`src/rtl/opcode_fetch_controller.sv`:
```
`default_nettype none
// ============================================================================
// Module   : opcode_fetch_controller
// Purpose  : 8085-style opcode-fetch machine cycle sequencer (T1-T2-[TW]-T3-T4)
//            owning the 16-bit program counter. Drives the bus strobes and the
//            one-cycle instruction-register load pulse. The decoder holds T4
//            through i_stall and requests HALT through i_halt_req.
// Config   : `define WAIT_STATE_EN enables TW wait states driven by i_ready,
//            a wait counter and the bus_err time-out. When the macro is not
//            defined, i_ready is ignored and o_bus_err is tied low.
// Ports    : clk          in   system clock, rising edge
//            reset        in   synchronous active-high reset
//            i_ready      in   memory ready (WAIT_STATE_EN only)
//            i_stall      in   hold T4 while high
//            i_halt_req   in   HLT indication, sampled in T4
//            i_wake       in   leave HALT
//            i_pc_load    in   load PC from i_pc_in
//            i_pc_in      in   [15:0] new PC value
//            o_addr_out   out  [15:0] address bus, PC latched entering T1
//            o_ale        out  address latch enable, high in T1
//            o_rd_n       out  read strobe, active low (T2/TW/T3)
//            o_io_m       out  0 = memory cycle, always 0 here
//            o_s1s0       out  [1:0] 11 during fetch, 00 in IDLE/HALT
//            o_ir_load    out  one-cycle pulse in T3
//            o_t_state    out  [2:0] 0=IDLE 1=T1 2=T2 3=T3 4=T4 5=TW 6=HALT
//            o_bus_err    out  one-cycle pulse on wait time-out
// Revision : 1.0  initial release
// ============================================================================
module opcode_fetch_controller #(
  parameter logic [15:0] RESET_VECTOR = 16'h0000,
  parameter int          MAX_WAIT     = 15
) (
  input  logic        clk,
  input  logic        reset,
  input  logic        i_ready,
  input  logic        i_stall,
  input  logic        i_halt_req,
  input  logic        i_wake,
  input  logic        i_pc_load,
  input  logic [15:0] i_pc_in,
  output logic [15:0] o_addr_out,
  output logic        o_ale,
  output logic        o_rd_n,
  output logic        o_io_m,
  output logic [1:0]  o_s1s0,
  output logic        o_ir_load,
  output logic [2:0]  o_t_state,
  output logic        o_bus_err
);

  typedef enum logic [2:0] {
    S_IDLE = 3'd0,
    S_T1   = 3'd1,
    S_T2   = 3'd2,
    S_T3   = 3'd3,
    S_T4   = 3'd4,
    S_TW   = 3'd5,
    S_HALT = 3'd6
  } state_t;

  state_t      r_state;
  state_t      w_next;
  logic        w_bus_err;
  logic [15:0] r_pc;

`ifdef WAIT_STATE_EN
  localparam int unsigned c_CW = (MAX_WAIT < 2) ? 1 : $clog2(MAX_WAIT + 1);
  localparam logic [c_CW-1:0] c_MAX_WAIT = MAX_WAIT[c_CW-1:0];
  logic [c_CW-1:0] r_wait_cnt;
`else
  // Ready and the time-out limit have no function without wait states.
  logic [1:0] w_unused_cfg;
  assign w_unused_cfg = {i_ready, (MAX_WAIT > 0)};
`endif

  // Next-state logic
  always_comb begin
    w_next    = r_state;
    w_bus_err = 1'b0;
    case (r_state)
      S_IDLE: w_next = S_T1;
      S_T1:   w_next = S_T2;
`ifdef WAIT_STATE_EN
      S_T2:   w_next = i_ready ? S_T3 : S_TW;
      S_TW: begin
        if (i_ready) begin
          w_next = S_T3;
        end else if (r_wait_cnt == c_MAX_WAIT) begin
          // Memory never answered: abandon the wait and flag it.
          w_next    = S_T3;
          w_bus_err = 1'b1;
        end else begin
          w_next = S_TW;
        end
      end
`else
      S_T2:   w_next = S_T3;
`endif
      S_T3:   w_next = S_T4;
      // Stall has priority, so halt_req is only acted on once stall drops.
      S_T4: begin
        if (i_stall)         w_next = S_T4;
        else if (i_halt_req) w_next = S_HALT;
        else                 w_next = S_T1;
      end
      S_HALT: w_next = i_wake ? S_T1 : S_HALT;
      default: w_next = S_IDLE;
    endcase
  end

  // State, PC and registered outputs. Outputs are decoded from the next state
  // so that they are valid during the cycle in which that state is current.
  always_ff @(posedge clk) begin
    if (reset) begin
      r_state    <= S_IDLE;
      r_pc       <= RESET_VECTOR;
      o_addr_out <= 16'h0000;
      o_ale      <= 1'b0;
      o_rd_n     <= 1'b1;
      o_s1s0     <= 2'b00;
      o_ir_load  <= 1'b0;
      o_bus_err  <= 1'b0;
    end else begin
      r_state <= w_next;
      if (i_pc_load)           r_pc <= i_pc_in;
      else if (r_state == S_T2) r_pc <= r_pc + 16'd1;
      if (w_next == S_T1)      o_addr_out <= r_pc;
      o_ale     <= (w_next == S_T1);
      o_rd_n    <= !((w_next == S_T2) || (w_next == S_T3) || (w_next == S_TW));
      o_s1s0    <= ((w_next == S_IDLE) || (w_next == S_HALT)) ? 2'b00 : 2'b11;
      o_ir_load <= (w_next == S_T3);
      o_bus_err <= w_bus_err;
    end
  end

`ifdef WAIT_STATE_EN
  always_ff @(posedge clk) begin
    if (reset)               r_wait_cnt <= '0;
    else if (w_next == S_TW) r_wait_cnt <= r_wait_cnt + 1'b1;
    else                     r_wait_cnt <= '0;
  end
`endif

  assign o_io_m    = 1'b0;
  assign o_t_state = r_state;

endmodule
`default_nettype wire

```
`config.mk`:
```
export PLATFORM = asap7
export DESIGN_NAME = opcode_fetch_controller
export DESIGN_NICKNAME = d
export VERILOG_FILES = /design/src/rtl/opcode_fetch_controller.sv
export SDC_FILE = /design/constraint.sdc
export NUM_CORES = 1
export LEC_CHECK = 0
export BUFFER_PORTS_ARGS = -buffer_cell BUFx2_ASAP7_75t_R
export CAP_MARGIN = 10
export CORE_ASPECT_RATIO = 1.25
export CORE_UTILIZATION = 45
export CORNER = WC
export DETAILED_ROUTE_END_ITERATION = 8
export PLACE_DENSITY = 0.81
export SETUP_SLACK_MARGIN = 30.0
export SLEW_MARGIN = 20
export SYNTH_ARGS = -nofsm -noshare
export SYNTH_HDL_FRONTEND = slang
export SYNTH_SLANG_ARGS = --single-unit
```
`constraint.sdc`:
```
# times in ps, capacitances in fF
create_clock -name clk -period 410 [get_ports clk]
set_input_delay 41 -clock clk [delete_from_list [all_inputs] [get_ports clk]]
set_output_delay 41 -clock clk [all_outputs]
set_load 10 [all_outputs]
```
# Yosys cells after proc, flatten, opt, wreduce, memory -nomap -nowiden
# Index checks and enable logic that the tools add are counted.
[op_classes]
addsub = 1
reduce_logical = 7
mux = 7
eq_ne = 10
[op_table]
columns = ["operator", "n"]
rows = [
  ["$mux W16", 2],
  ["$pmux W3 S6", 1],
  ["$add A16 B1 Y16 const B", 1],
  ["$eq A3 B2 Y1 const B", 4],
  ["$eq A3 B3 Y1 const B", 4],
  ["$mux W3", 3],
  ["$eq A3 B1 Y1 const B", 2],
  ["$logic_not A3 Y1", 2],
  ["$logic_or A1 B1 Y1", 3],
  ["$mux W2", 1],
  ["$reduce_bool A2 Y1", 1],
  ["$logic_not A1 Y1", 1],
]
[word_totals]
output_inout_bits = 26
register_bits = 40

# Depth between registers and ports, before layout
# Gate-level depths: netlist of run 1.
[depth]
word_depth = 7
mapped_depth = 9
depth_no_buf = 5

# Worst setup path after synthesis of run 1
# Ideal clock, no wire load.
[synth_path]
path_type = "register to register"
start = "reg r_state[1] (netlist: o_t_state[1])"
end = "reg o_addr_out[4]"
n_path_buf = 4
path_stages_with_launch = 10
slack_ps = -68.3
required_ps = 382.7
t_arrival_ps = 450.9
cell_sequence = "DFFHQNx1 -> BUFx6f -> INVx1 -> OAI21x1 -> OA211x2 -> BUFx3 -> BUFx6f -> NAND2x1 -> OA211x2 -> BUFx3"
[synth_via]
elab_chain_len = 3
[synth_rtl]
columns = ["element", "line", "text"]
rows = [
  ["start: declaration", "61", "state_t r_state;"],
  ["start signal: assignment", "124", "r_state <= w_next;"],
  ["$eq A3 B3 Y1, or another cell as far along", "80", "case (r_state)"],
  ["$pmux W3 S6 *", "80", ""],
  ["$eq A3 B1 Y1 *", "127", "if (w_next == S_T1) o_addr_out <= r_pc;"],
  ["end signal: assignment", "127", ""],
  ["end: declaration", "41", "output logic [15:0] o_addr_out,"],
]
# Mark *: on every way between the ends. The rest lies on a longest branch, timed or not.
# A chain may end at the register's enable or synchronous reset.

# Worst setup path in the final report of run 1
[layout_path]
start = "reg r_state[2] (netlist: o_t_state[2])"
end = "reg o_addr_out[13]"
# The elaborated chain is that of the path after synthesis.

==> run_results.csv, run 1 <==
group,metric,value,unit
run_status,status,"finished clean",
setup_path,required,469,ps
sta,worst_slack,4.43,ps
placement,portBuffers,45,
drt,first_pass_iters,3,
drt,detail_route.vias_per_cell,5.88,
floorplanning,start_util,0.472,
power,p_switching,88.4,uW
drt,drtIter0Drc,47,
drt,totalWireLength,549,microns
min_path,hold_depth,4,
yosys,yosysTopAreaCell,"DFFHQNx1",
finish,ff_latch_area,11.4,sq um
placement,gp_congestion,0.518,
setup_path,crit_path_end_kind,"flip-flop",
grt,gr-usage-all-layers,0.0662,
yosys,ys_warn_count,1,
power,intPower,158,uW
finish,diodes,0,
floorplanning,fp.dieW,9.41,microns
placement,post-place-ws,6.33,ps
grt,grt-ovfl-total,0,
setup_path,crit_cells,7,
sta,rsz0062_at_grt,"true",
finish,fill_cells,347,
yosys,async_flop_share,0,
setup_path,crit_slowest_cell,"DFFHQNx1",
setup_path,worstSetupPathType,"reg -> reg",
finish,syn2layout_area_growth,19.7,%
finish,final_common_cell,"BUFx2",
clock_network,cts_tree,"built",
power,p_leak,0.429,uW
yosys,synth.avg_cell_area,0.124,sq um
floorplanning,ios,49,
clock_network,clock-root-buffer,"BUFx2",
sta,clock_skew,7.96,ps
yosys,synth_ff_type,"DFFHQNx1",
drt,drc,0,
floorplanning,std_cell_rows,33,
sta,tightest_slew,222,ps
clock_network,htreeDepth,2,
grt,grt_pass1_vias,2140,
clock_network,clk_latency,79,ps
min_path,hp-class,"in -> reg",
clock_network,clkSinkCount,39,
finish,drive_above_1_share,0.519,
grt,grt_max_degree,28,
power,finalPower,247,uW
setup_path,cpMostUsedCell,"OA211x2",
sta,timing.final.max_slew_violations,0,
finish,nets,320,
setup_path,critPathBufInv,2,
sta,period_needed,406,ps
clock_network,path_clk_slew,55,ps
drt,vias,2134,
setup_path,max_stage_delay,114,ps
sta,fin_setup_tns,0,ps
finish,multi_input_area,15.1,sq um
placement,dpl.hpwl,405,microns
yosys,synthTopCellsByArea,"DFFHQNx1 (37%), OA211x2 (8.3%), NAND2x1 (7.9%)",
sta,fin_crit_sh,0.989,
yosys,synth_seq_cells,39,
yosys,synth_top_area_share,0.368,
drt,wire_per_inst,1.51,microns
setup_path,crit_arrival,464,ps
yosys,synth.cell_area,30.9,sq um
drt,ant_nets,0,
yosys,seq_area_frac_synth,0.368,
floorplanning,die_area,106,sq um
power,seqPwrFrac,0.425,
floorplanning,fp.dieH,11.3,microns
sta,setup_viol,0,
sta,fmax,2470,MHz
clock_network,clockBufferDepth,2,
run,maxCapViolations,0,
finish,final_util,0.565,
yosys,synth.distinct_cells,32,
power,power_frac_clock,0.199,
sta,slew_headroom,0.307,
finish,final_cell_mix,"BUFx2 (76), DFFHQNx1 (39), INVx1 (27)",
power,comb_power_share,0.375,
yosys,synth_cells,248,
sta,hold_violations,0,
setup_path,critPathLaunchType,"flip-flop",
power,power_density,6690,mW/mm^2
setup_path,crit_family,"compound AO/OA/AOI/OAI gates",
grt,grt_pass1_wl,906,microns
floorplanning,core,65.4,sq um
power,switching_share,0.358,
setup_path,critPathMaxFanout,7,
clock_network,cts-buffers-inserted,5,
setup_path,worstPathCellList,"BUFx3 -> AO21x1 -> OAI21x1 -> OA211x2 -> BUFx12f -> NAND2x2 -> OA211x2",
setup_path,r2r_cells,7,
power,peakVddDrop,1.84,mV
cells in the mapped netlist (2+ instances only):
master	instances
AND2x2	6
AOI21x1	4
AO32x1	5
OR3x1	14
XNOR2x2	5
BUFx6f	5
OR2x4	2
BUFx2	17
BUFx3	18
INVx1	28
DFFHQNx1	39
AND3x1	3
NOR2x1	11
OR2x2	8
NAND2x1	28
AO21x1	4
OA211x2	22
AO22x1	2
OA21x2	6
OAI21x1	6
OR4x2	4
repair_timing:
action | CTS | global route
hold buffers | 4 | 1
cloned | 2 | 1
hold endpoints to repair | 4 | 1
setup buffers | 8 | 1
resized for setup | 8 | 4
pin swaps | 7 | 2
endpoints found under the setup margin | 27 | 28
cell families after synthesis:
| family | synth area share |
|---|---|
| buffers and inverters | 0.160 |
| AO/OA/AOI/OAI | 0.191 |
| flip-flops | 0.368 |
| other | 0.00142 |
| AND/OR/NAND/NOR | 0.247 |
| XOR/XNOR | 0.0316 |
routing by layer:
metal / vias to the layer above / wire [microns] / part of all wire / GRT usage
M6: 0 / 0 / 0 / 0
M7: - / 0 / 0 / 0
M2: 1111 / 193 / 0.35 / 0.128
M3: 104 / 270 / 0.49 / 0.138
M4: 32 / 49 / 0.089 / 0.0194
M5: 0 / 36 / 0.066 / 0.0370
M1: 887 / - / - / -
power by group through the flow:
stage / Sequential [uW] / Clock, uW / Combinational (uW)
2_1_floorplan: 110 / 0 / 81.0
3_3_place_gp: 109 / 0 / 85.0
3_5_place_dp: 109 / 0 / 85.6
4_1_cts: 105 / 48.9 / 91.3
5_1_grt: 106 / 51.3 / 96.5
6_report: 105 / 49.3 / 92.7
final timing paths:
| kind | start | to | slack [ps] |
|---|---|---|---|
| max | o_t_state[2] | o_addr_out[13] | 4 |
| min | i_pc_in[9] | r_pc[9] | 7 |
| max reg2reg | o_t_state[2] | o_addr_out[13] | 4 |
| min reg2reg | o_addr_out[2] | o_addr_out[2] | 113 |
per-stage QoR:
step           hold slack (ps)  std cells  cell area, sq um
6_report                  7.45        363              36.9
3_3_place_gp              80.5        339              34.5
2_1_floorplan             52.1        249              31.6
4_1_cts                   2.91        360              36.6
3_5_place_dp              80.6        339              34.5
5_1_grt                   7.95        363              36.9
worst min-delay path: cells and delay by family:
| family | cells | cell delay (ps) |
|---|---|---|
| buffers and inverters | 1 | 23 |
| and+or+nand+nor | 2 | 25 |
| AOI/OAI and AO/OA | 1 | 26 |
cell type report:
type | instances | area share
inverter | 29 | 0.0355
timing repair buffer | 82 | 0.176
tie | 2 | 0.00237
sequential | 39 | 0.308
tap | 66 | 0.0521
clock buffer | 7 | 0.0185
multi-input combinational | 138 | 0.408
sequential cells by signal, summed over array words and instances (netlist names):
register,count
o_addr_out,16
r_pc,16
o_t_state,3
o_ale,1
o_ir_load,1
o_rd_n,1
o_s1s0,1
Power figures use the tool's default switching activity.
==> inputs of run 2 (changes only) <==
Settings changed: PLACE_DENSITY 0.81 to 0.79.
Clock period 410 ps to 440 ps, I/O delays scaled along.
==> run 2 against run 1 <==
Net effect:
- clock power down 3%
- die area unchanged
- total power fell by 8.2%
- sequential share of layout area increased by 0.71 points
- wire length fell by 2.4%
- cell count shrank 0.83%
- via count down 1.2%
- critical endpoint is now r_pc[7]
- highest routed layer unchanged
- clock skew shrank 0.38 ps
- global-route usage decreased by 0.10 points
- register-to-register slack improved by 25 ps
- worst hold slack lost 1.9 ps
- non-clock buffer count fell by 4
==> run_results.csv, run 2 (synthesis gave the netlist of run 1 again) <==
group,metric,value,unit
setup_path,worstPathCellList,"BUFx2 -> OR4x2 -> OR3x1 -> OR4x1 -> NOR2x1 -> AO221x1",
floorplanning,std_cell_rows,33,
setup_path,critPathMaxFanout,4,
min_path,hp-start,"i_pc_in[9]",
finish,diodes,0,
sta,hold_violations,0,
sta,tightest_slew,228,ps
sta,rsz0062_at_grt,"true",
placement,dpl.hpwl,402,microns
setup_path,required,498,ps
clock_network,clock-root-buffer,"BUFx2",
power,comb_power_share,0.356,
finish,drive_above_1_share,0.503,
sta,worst_slack,29.7,ps
drt,totalWireLength,536,microns
drt,detail_route.vias_per_cell,5.86,
setup_path,crit_arrival,468,ps
sta,fin_crit_sh,0.933,
drt,vias,2109,
clock_network,clkSinkCount,39,
floorplanning,start_util,0.472,
power,p_switching,81.7,uW
floorplanning,core,65.4,sq um
run_status,status,"finished clean",
power,p_leak,0.411,uW
power,seqPwrFrac,0.433,
power,power_density,6280,mW/mm^2
sta,clock_skew,7.58,ps
grt,grt-ovfl-total,0,
sta,timing.final.max_slew_violations,0,
floorplanning,die_area,106,sq um
setup_path,max_stage_delay,96,ps
clock_network,htreeDepth,2,
setup_path,crit_path_end_kind,"flip-flop",
setup_path,cp-startpoint,"r_pc[1]",
placement,portBuffers,45,
clock_network,path_clk_slew,58,ps
power,switching_share,0.360,
drt,ant_nets,0,
floorplanning,fp.dieW,9.41,microns
drt,drc,0,
sta,fmax,2440,MHz
floorplanning,fp.dieH,11.3,microns
setup_path,regToRegStartpoint,"r_pc[1]",
finish,final_cell_mix,"BUFx2 (75), DFFHQNx1 (39), INVx1 (27)",
grt,grt_pass1_vias,2098,
finish,syn2layout_area_growth,17.0,%
finish,final_common_cell,"BUFx2",
sta,hold_slack,5.59,ps
setup_path,critPathLaunchType,"flip-flop",
placement,gp_congestion,0.518,
clock_network,clk_latency,80,ps
clock_network,clockBufferDepth,2,
sta,setup_viol,0,
finish,nets,316,
clock_network,cts-buffers-inserted,5,
sta,period_needed,410,ps
grt,grt_pass1_wl,883,microns
power,peakVddDrop,1.46,mV
floorplanning,ios,49,
run,maxCapViolations,0,
sta,slew_headroom,0.286,
grt,grt_max_degree,28,
clock_network,cts_tree,"built",
drt,drtIter0Drc,55,
drt,first_pass_iters,2,
power,power_frac_clock,0.211,
setup_path,crit_slowest_cell,"DFFHQNx1",
power,intPower,145,uW
drt,wire_per_inst,1.49,microns
setup_path,worstSetupPathType,"reg -> reg",
min_path,hp-class,"in -> reg",
grt,gr-usage-all-layers,0.0652,
placement,post-place-ws,27.8,ps
## run 2: changes by cell type in the layout (fill, tap and decap cells not counted), sizes merged
cell  delta
BUF      -4
INV      +1
## run 2: final timing paths
kind,endpoint,slack (ps),cells after the start
setup reg to reg,r_pc[7],30,6
hold / removal,r_pc[9],6,4
hold reg to reg,o_addr_out[12],113,2
setup / recovery,r_pc[7],30,6
## run 2: final cells by class
cell class | instances | area [sq um]
fill | 349 | 29.3
clock buffer | 7 | 0.685
inverter | 29 | 1.31
multi-input combinational | 138 | 14.7
timing repair buffer | 78 | 5.92
tie | 2 | 0.0875
tap | 66 | 1.92
sequential | 39 | 11.4
clock inverter | 1 | 0.0729
## run 2: layer usage
metal | wire, microns | GRT usage | vias to the layer above
M1 | - | - | 881
M2 | 193 | 0.122 | 1095
M3 | 275 | 0.143 | 102
M4 | 38 | 0.0214 | 31
M5 | 28 | 0.0292 | 0
M6 | 0 | 0 | 0
M7 | 0 | 0 | -
## run 2: power groups by stage
stage / sequential [uW] / combinational, uW / clock, uW
2_1_floorplan: 103 / 75.5 / 0
3_3_place_gp: 102 / 77.7 / 0
3_5_place_dp: 102 / 78.2 / 0
4_1_cts: 98.3 / 80.3 / 48.4
5_1_grt: 98.8 / 84.0 / 51.1
6_report: 98.2 / 80.8 / 47.9
## run 2: worst max-delay path: cells and delay by family (launching register included)
family	cells	cell delay, ps
simple gates	4	219
compound gates	1	31
buf+inv	1	42
flops	1	96
## run 2: stage by stage
stage                     total power [uW]  instances   util  TNS [ps]  instance area [sq um]
after floorplan                        178        249      -     -29.0                   31.5
after global placement                 180        337  0.522         0                   34.1
after detailed placement               180        337  0.522         0                   34.1
after CTS                              227        357  0.548         0                   35.9
after global routing                   234        360  0.552         0                   36.1
final                                  227        360  0.552         0                   36.1
## run 2: timing repair
item / in CTS / in global routing
gates resized for setup: 1 / 1
endpoints found under the setup margin: 12 / 14
setup buffers: 8 / 2
pin swaps: 3 / 2
endpoints found under the hold margin: 5 / 1
hold buffers: 4 / 1
==> inputs of run 3 (changes only) <==
Clock period 440 ps to 520 ps, I/O delays scaled along.
==> run 3 against run 2 <==
Net effect:
- worst hold slack improved by 11 ps
- clock skew fell by 0.15 ps
- largest power group unchanged
- core utilization fell by 3.8 points
- register-to-register slack improved by 24 ps
- critical endpoint is now o_addr_out[1]
- cell count fell by 7.5%
==> run_results.csv, run 3 (synthesis gave the netlist of run 1 again) <==
group,metric,value,unit
setup_path,worstPathCellList,"OR2x2 -> OA211x2 -> OA211x2 -> NAND2x1 -> OA211x2",
finish,drive_above_1_share,0.434,
grt,gr-usage-all-layers,0.0578,
drt,vias,1975,
grt,grt-ovfl-total,0,
clock_network,clock-root-buffer,"BUFx2",
setup_path,crit_path_end_kind,"flip-flop",
finish,final_cell_mix,"BUFx2 (57), DFFHQNx1 (39), INVx1 (28), NAND2x1 (28), OA211x2 (22)",
clock_network,cts_tree,"built",
run_status,status,"finished clean",
placement,dpl.hpwl,374,microns
floorplanning,ios,49,
setup_path,cp-startpoint,"o_t_state[1]",
placement,gp_congestion,0.507,
floorplanning,fp.dieW,9.41,microns
sta,fin_setup_tns,0,ps
floorplanning,std_cell_rows,33,
sta,fmax,2150,MHz
finish,syn2layout_area_growth,9.02,%
power,peakVddDrop,1.09,mV
floorplanning,core,65.4,sq um
drt,detail_route.vias_per_cell,5.93,
setup_path,crit_slowest_cell,"DFFHQNx1",
sta,clock_skew,7.43,ps
finish,final_util,0.514,
drt,wire_per_inst,1.46,microns
placement,placed_area,32.7,sq um
power,power_density,5460,mW/mm^2
grt,grt_max_degree,33,
grt,grt_pass1_wl,788,microns
setup_path,critPathMaxFanout,32,
setup_path,worstSetupPathType,"reg -> reg",
sta,period_needed,466,ps
floorplanning,fp.dieH,11.3,microns
setup_path,crit_arrival,522,ps
clock_network,htreeDepth,2,
sta,fin_crit_sh,0.896,
clock_network,clockBufferDepth,2,
clock_network,cts-buffers-inserted,5,
finish,nets,290,
drt,drtIter0Drc,28,
placement,portBuffers,45,
drt,ant_nets,0,
run,maxCapViolations,0,
floorplanning,start_util,0.472,
min_path,hold_depth,2,
drt,drc,0,
setup_path,ff2ff_setup_slack,54,ps
sta,setup_viol,0,
power,p_leak,0.368,uW
clock_network,clk_latency,77,ps
grt,grt_pass1_vias,1906,
finish,design_area,33.7,sq um
sta,timing.final.max_slew_violations,0,
clock_network,clkSinkCount,39,
setup_path,cpMostUsedCell,"OA211x2",
floorplanning,die_area,106,sq um
setup_path,r2r_cells,5,
min_path,hp-class,"in -> reg",
finish,final_common_cell,"BUFx2",
sta,rsz0062_at_grt,"false",
finish,diodes,0,
setup_path,required,576,ps
min_path,hp-start,"i_pc_in[5]",
clock_network,path_clk_slew,52,ps
sta,slew_headroom,0.379,
setup_path,critPathLaunchType,"flip-flop",
power,finalPower,184,uW
drt,first_pass_iters,5,
sta,hold_violations,0,
clock_network,cts_setup_buffers,0,
drt,totalWireLength,485,microns
sta,tightest_slew,199,ps
setup_path,max_stage_delay,127,ps
setup_path,regToRegStartpoint,"o_t_state[1]",
## run 3: layer usage
| metal | vias up | wire length [microns] | global-route usage | share of wire |
|---|---|---|---|---|
| M6 | 0 | 0 | 0 | 0 |
| M7 | - | 0 | 0 | 0 |
| M4 | 27 | 42 | 0.0268 | 0.087 |
| M3 | 99 | 236 | 0.118 | 0.49 |
| M5 | 0 | 23 | 0.0240 | 0.047 |
| M2 | 1021 | 183 | 0.113 | 0.38 |
| M1 | 828 | - | - | - |
## run 3: through the flow
step	cells	hold slack [ps]	setup WS, ps
after detailed placement	323	91.8	60.9
after CTS	332	2.72	57.3
after floorplan	249	63.1	41.7
final	333	16.4	54.0
after global placement	323	91.1	65.5
after global routing	333	10.4	38.5
## run 3: power by group
| group | switching, uW | leakage [uW] | internal, uW |
|---|---|---|---|
| sequential | 4.91 | 0.109 | 79.8 |
| combinational | 39.1 | 0.248 | 21.3 |
| clock | 21.3 | 0.0108 | 16.7 |
| total | 65.3 | 0.368 | 118 |
## run 3: critical path: cells and delay by family (launching register included)
| family | cells | cell delay (ps) |
|---|---|---|
| AOI/OAI and AO/OA | 3 | 219 |
| DFF | 1 | 127 |
| and+or+nand+nor | 2 | 94 |
## run 3: timing repair
action                    CTS  global route
gates resized for setup     0             0
hold endpoints to repair    2             1
hold buffers                2             1
## run 3: path summary, 6_finish.rpt
kind / end
worst max-delay path: o_addr_out[1]
worst min register to register: o_addr_out[12]
worst max register to register: o_addr_out[1]
worst min-delay path: r_pc[5]
## run 3: final cells by class
| cell class | count | area (sq um) |
|---|---|---|
| Clock buffer | 7 | 0.685 |
| Fill cell | 369 | 31.8 |
| Inverter | 29 | 1.28 |
| Multi-Input combinational cell | 138 | 14.5 |
| Sequential cell | 39 | 11.4 |
| Tap cell | 66 | 1.92 |
| Tie cell | 2 | 0.0875 |
| Timing Repair Buffer | 52 | 3.79 |
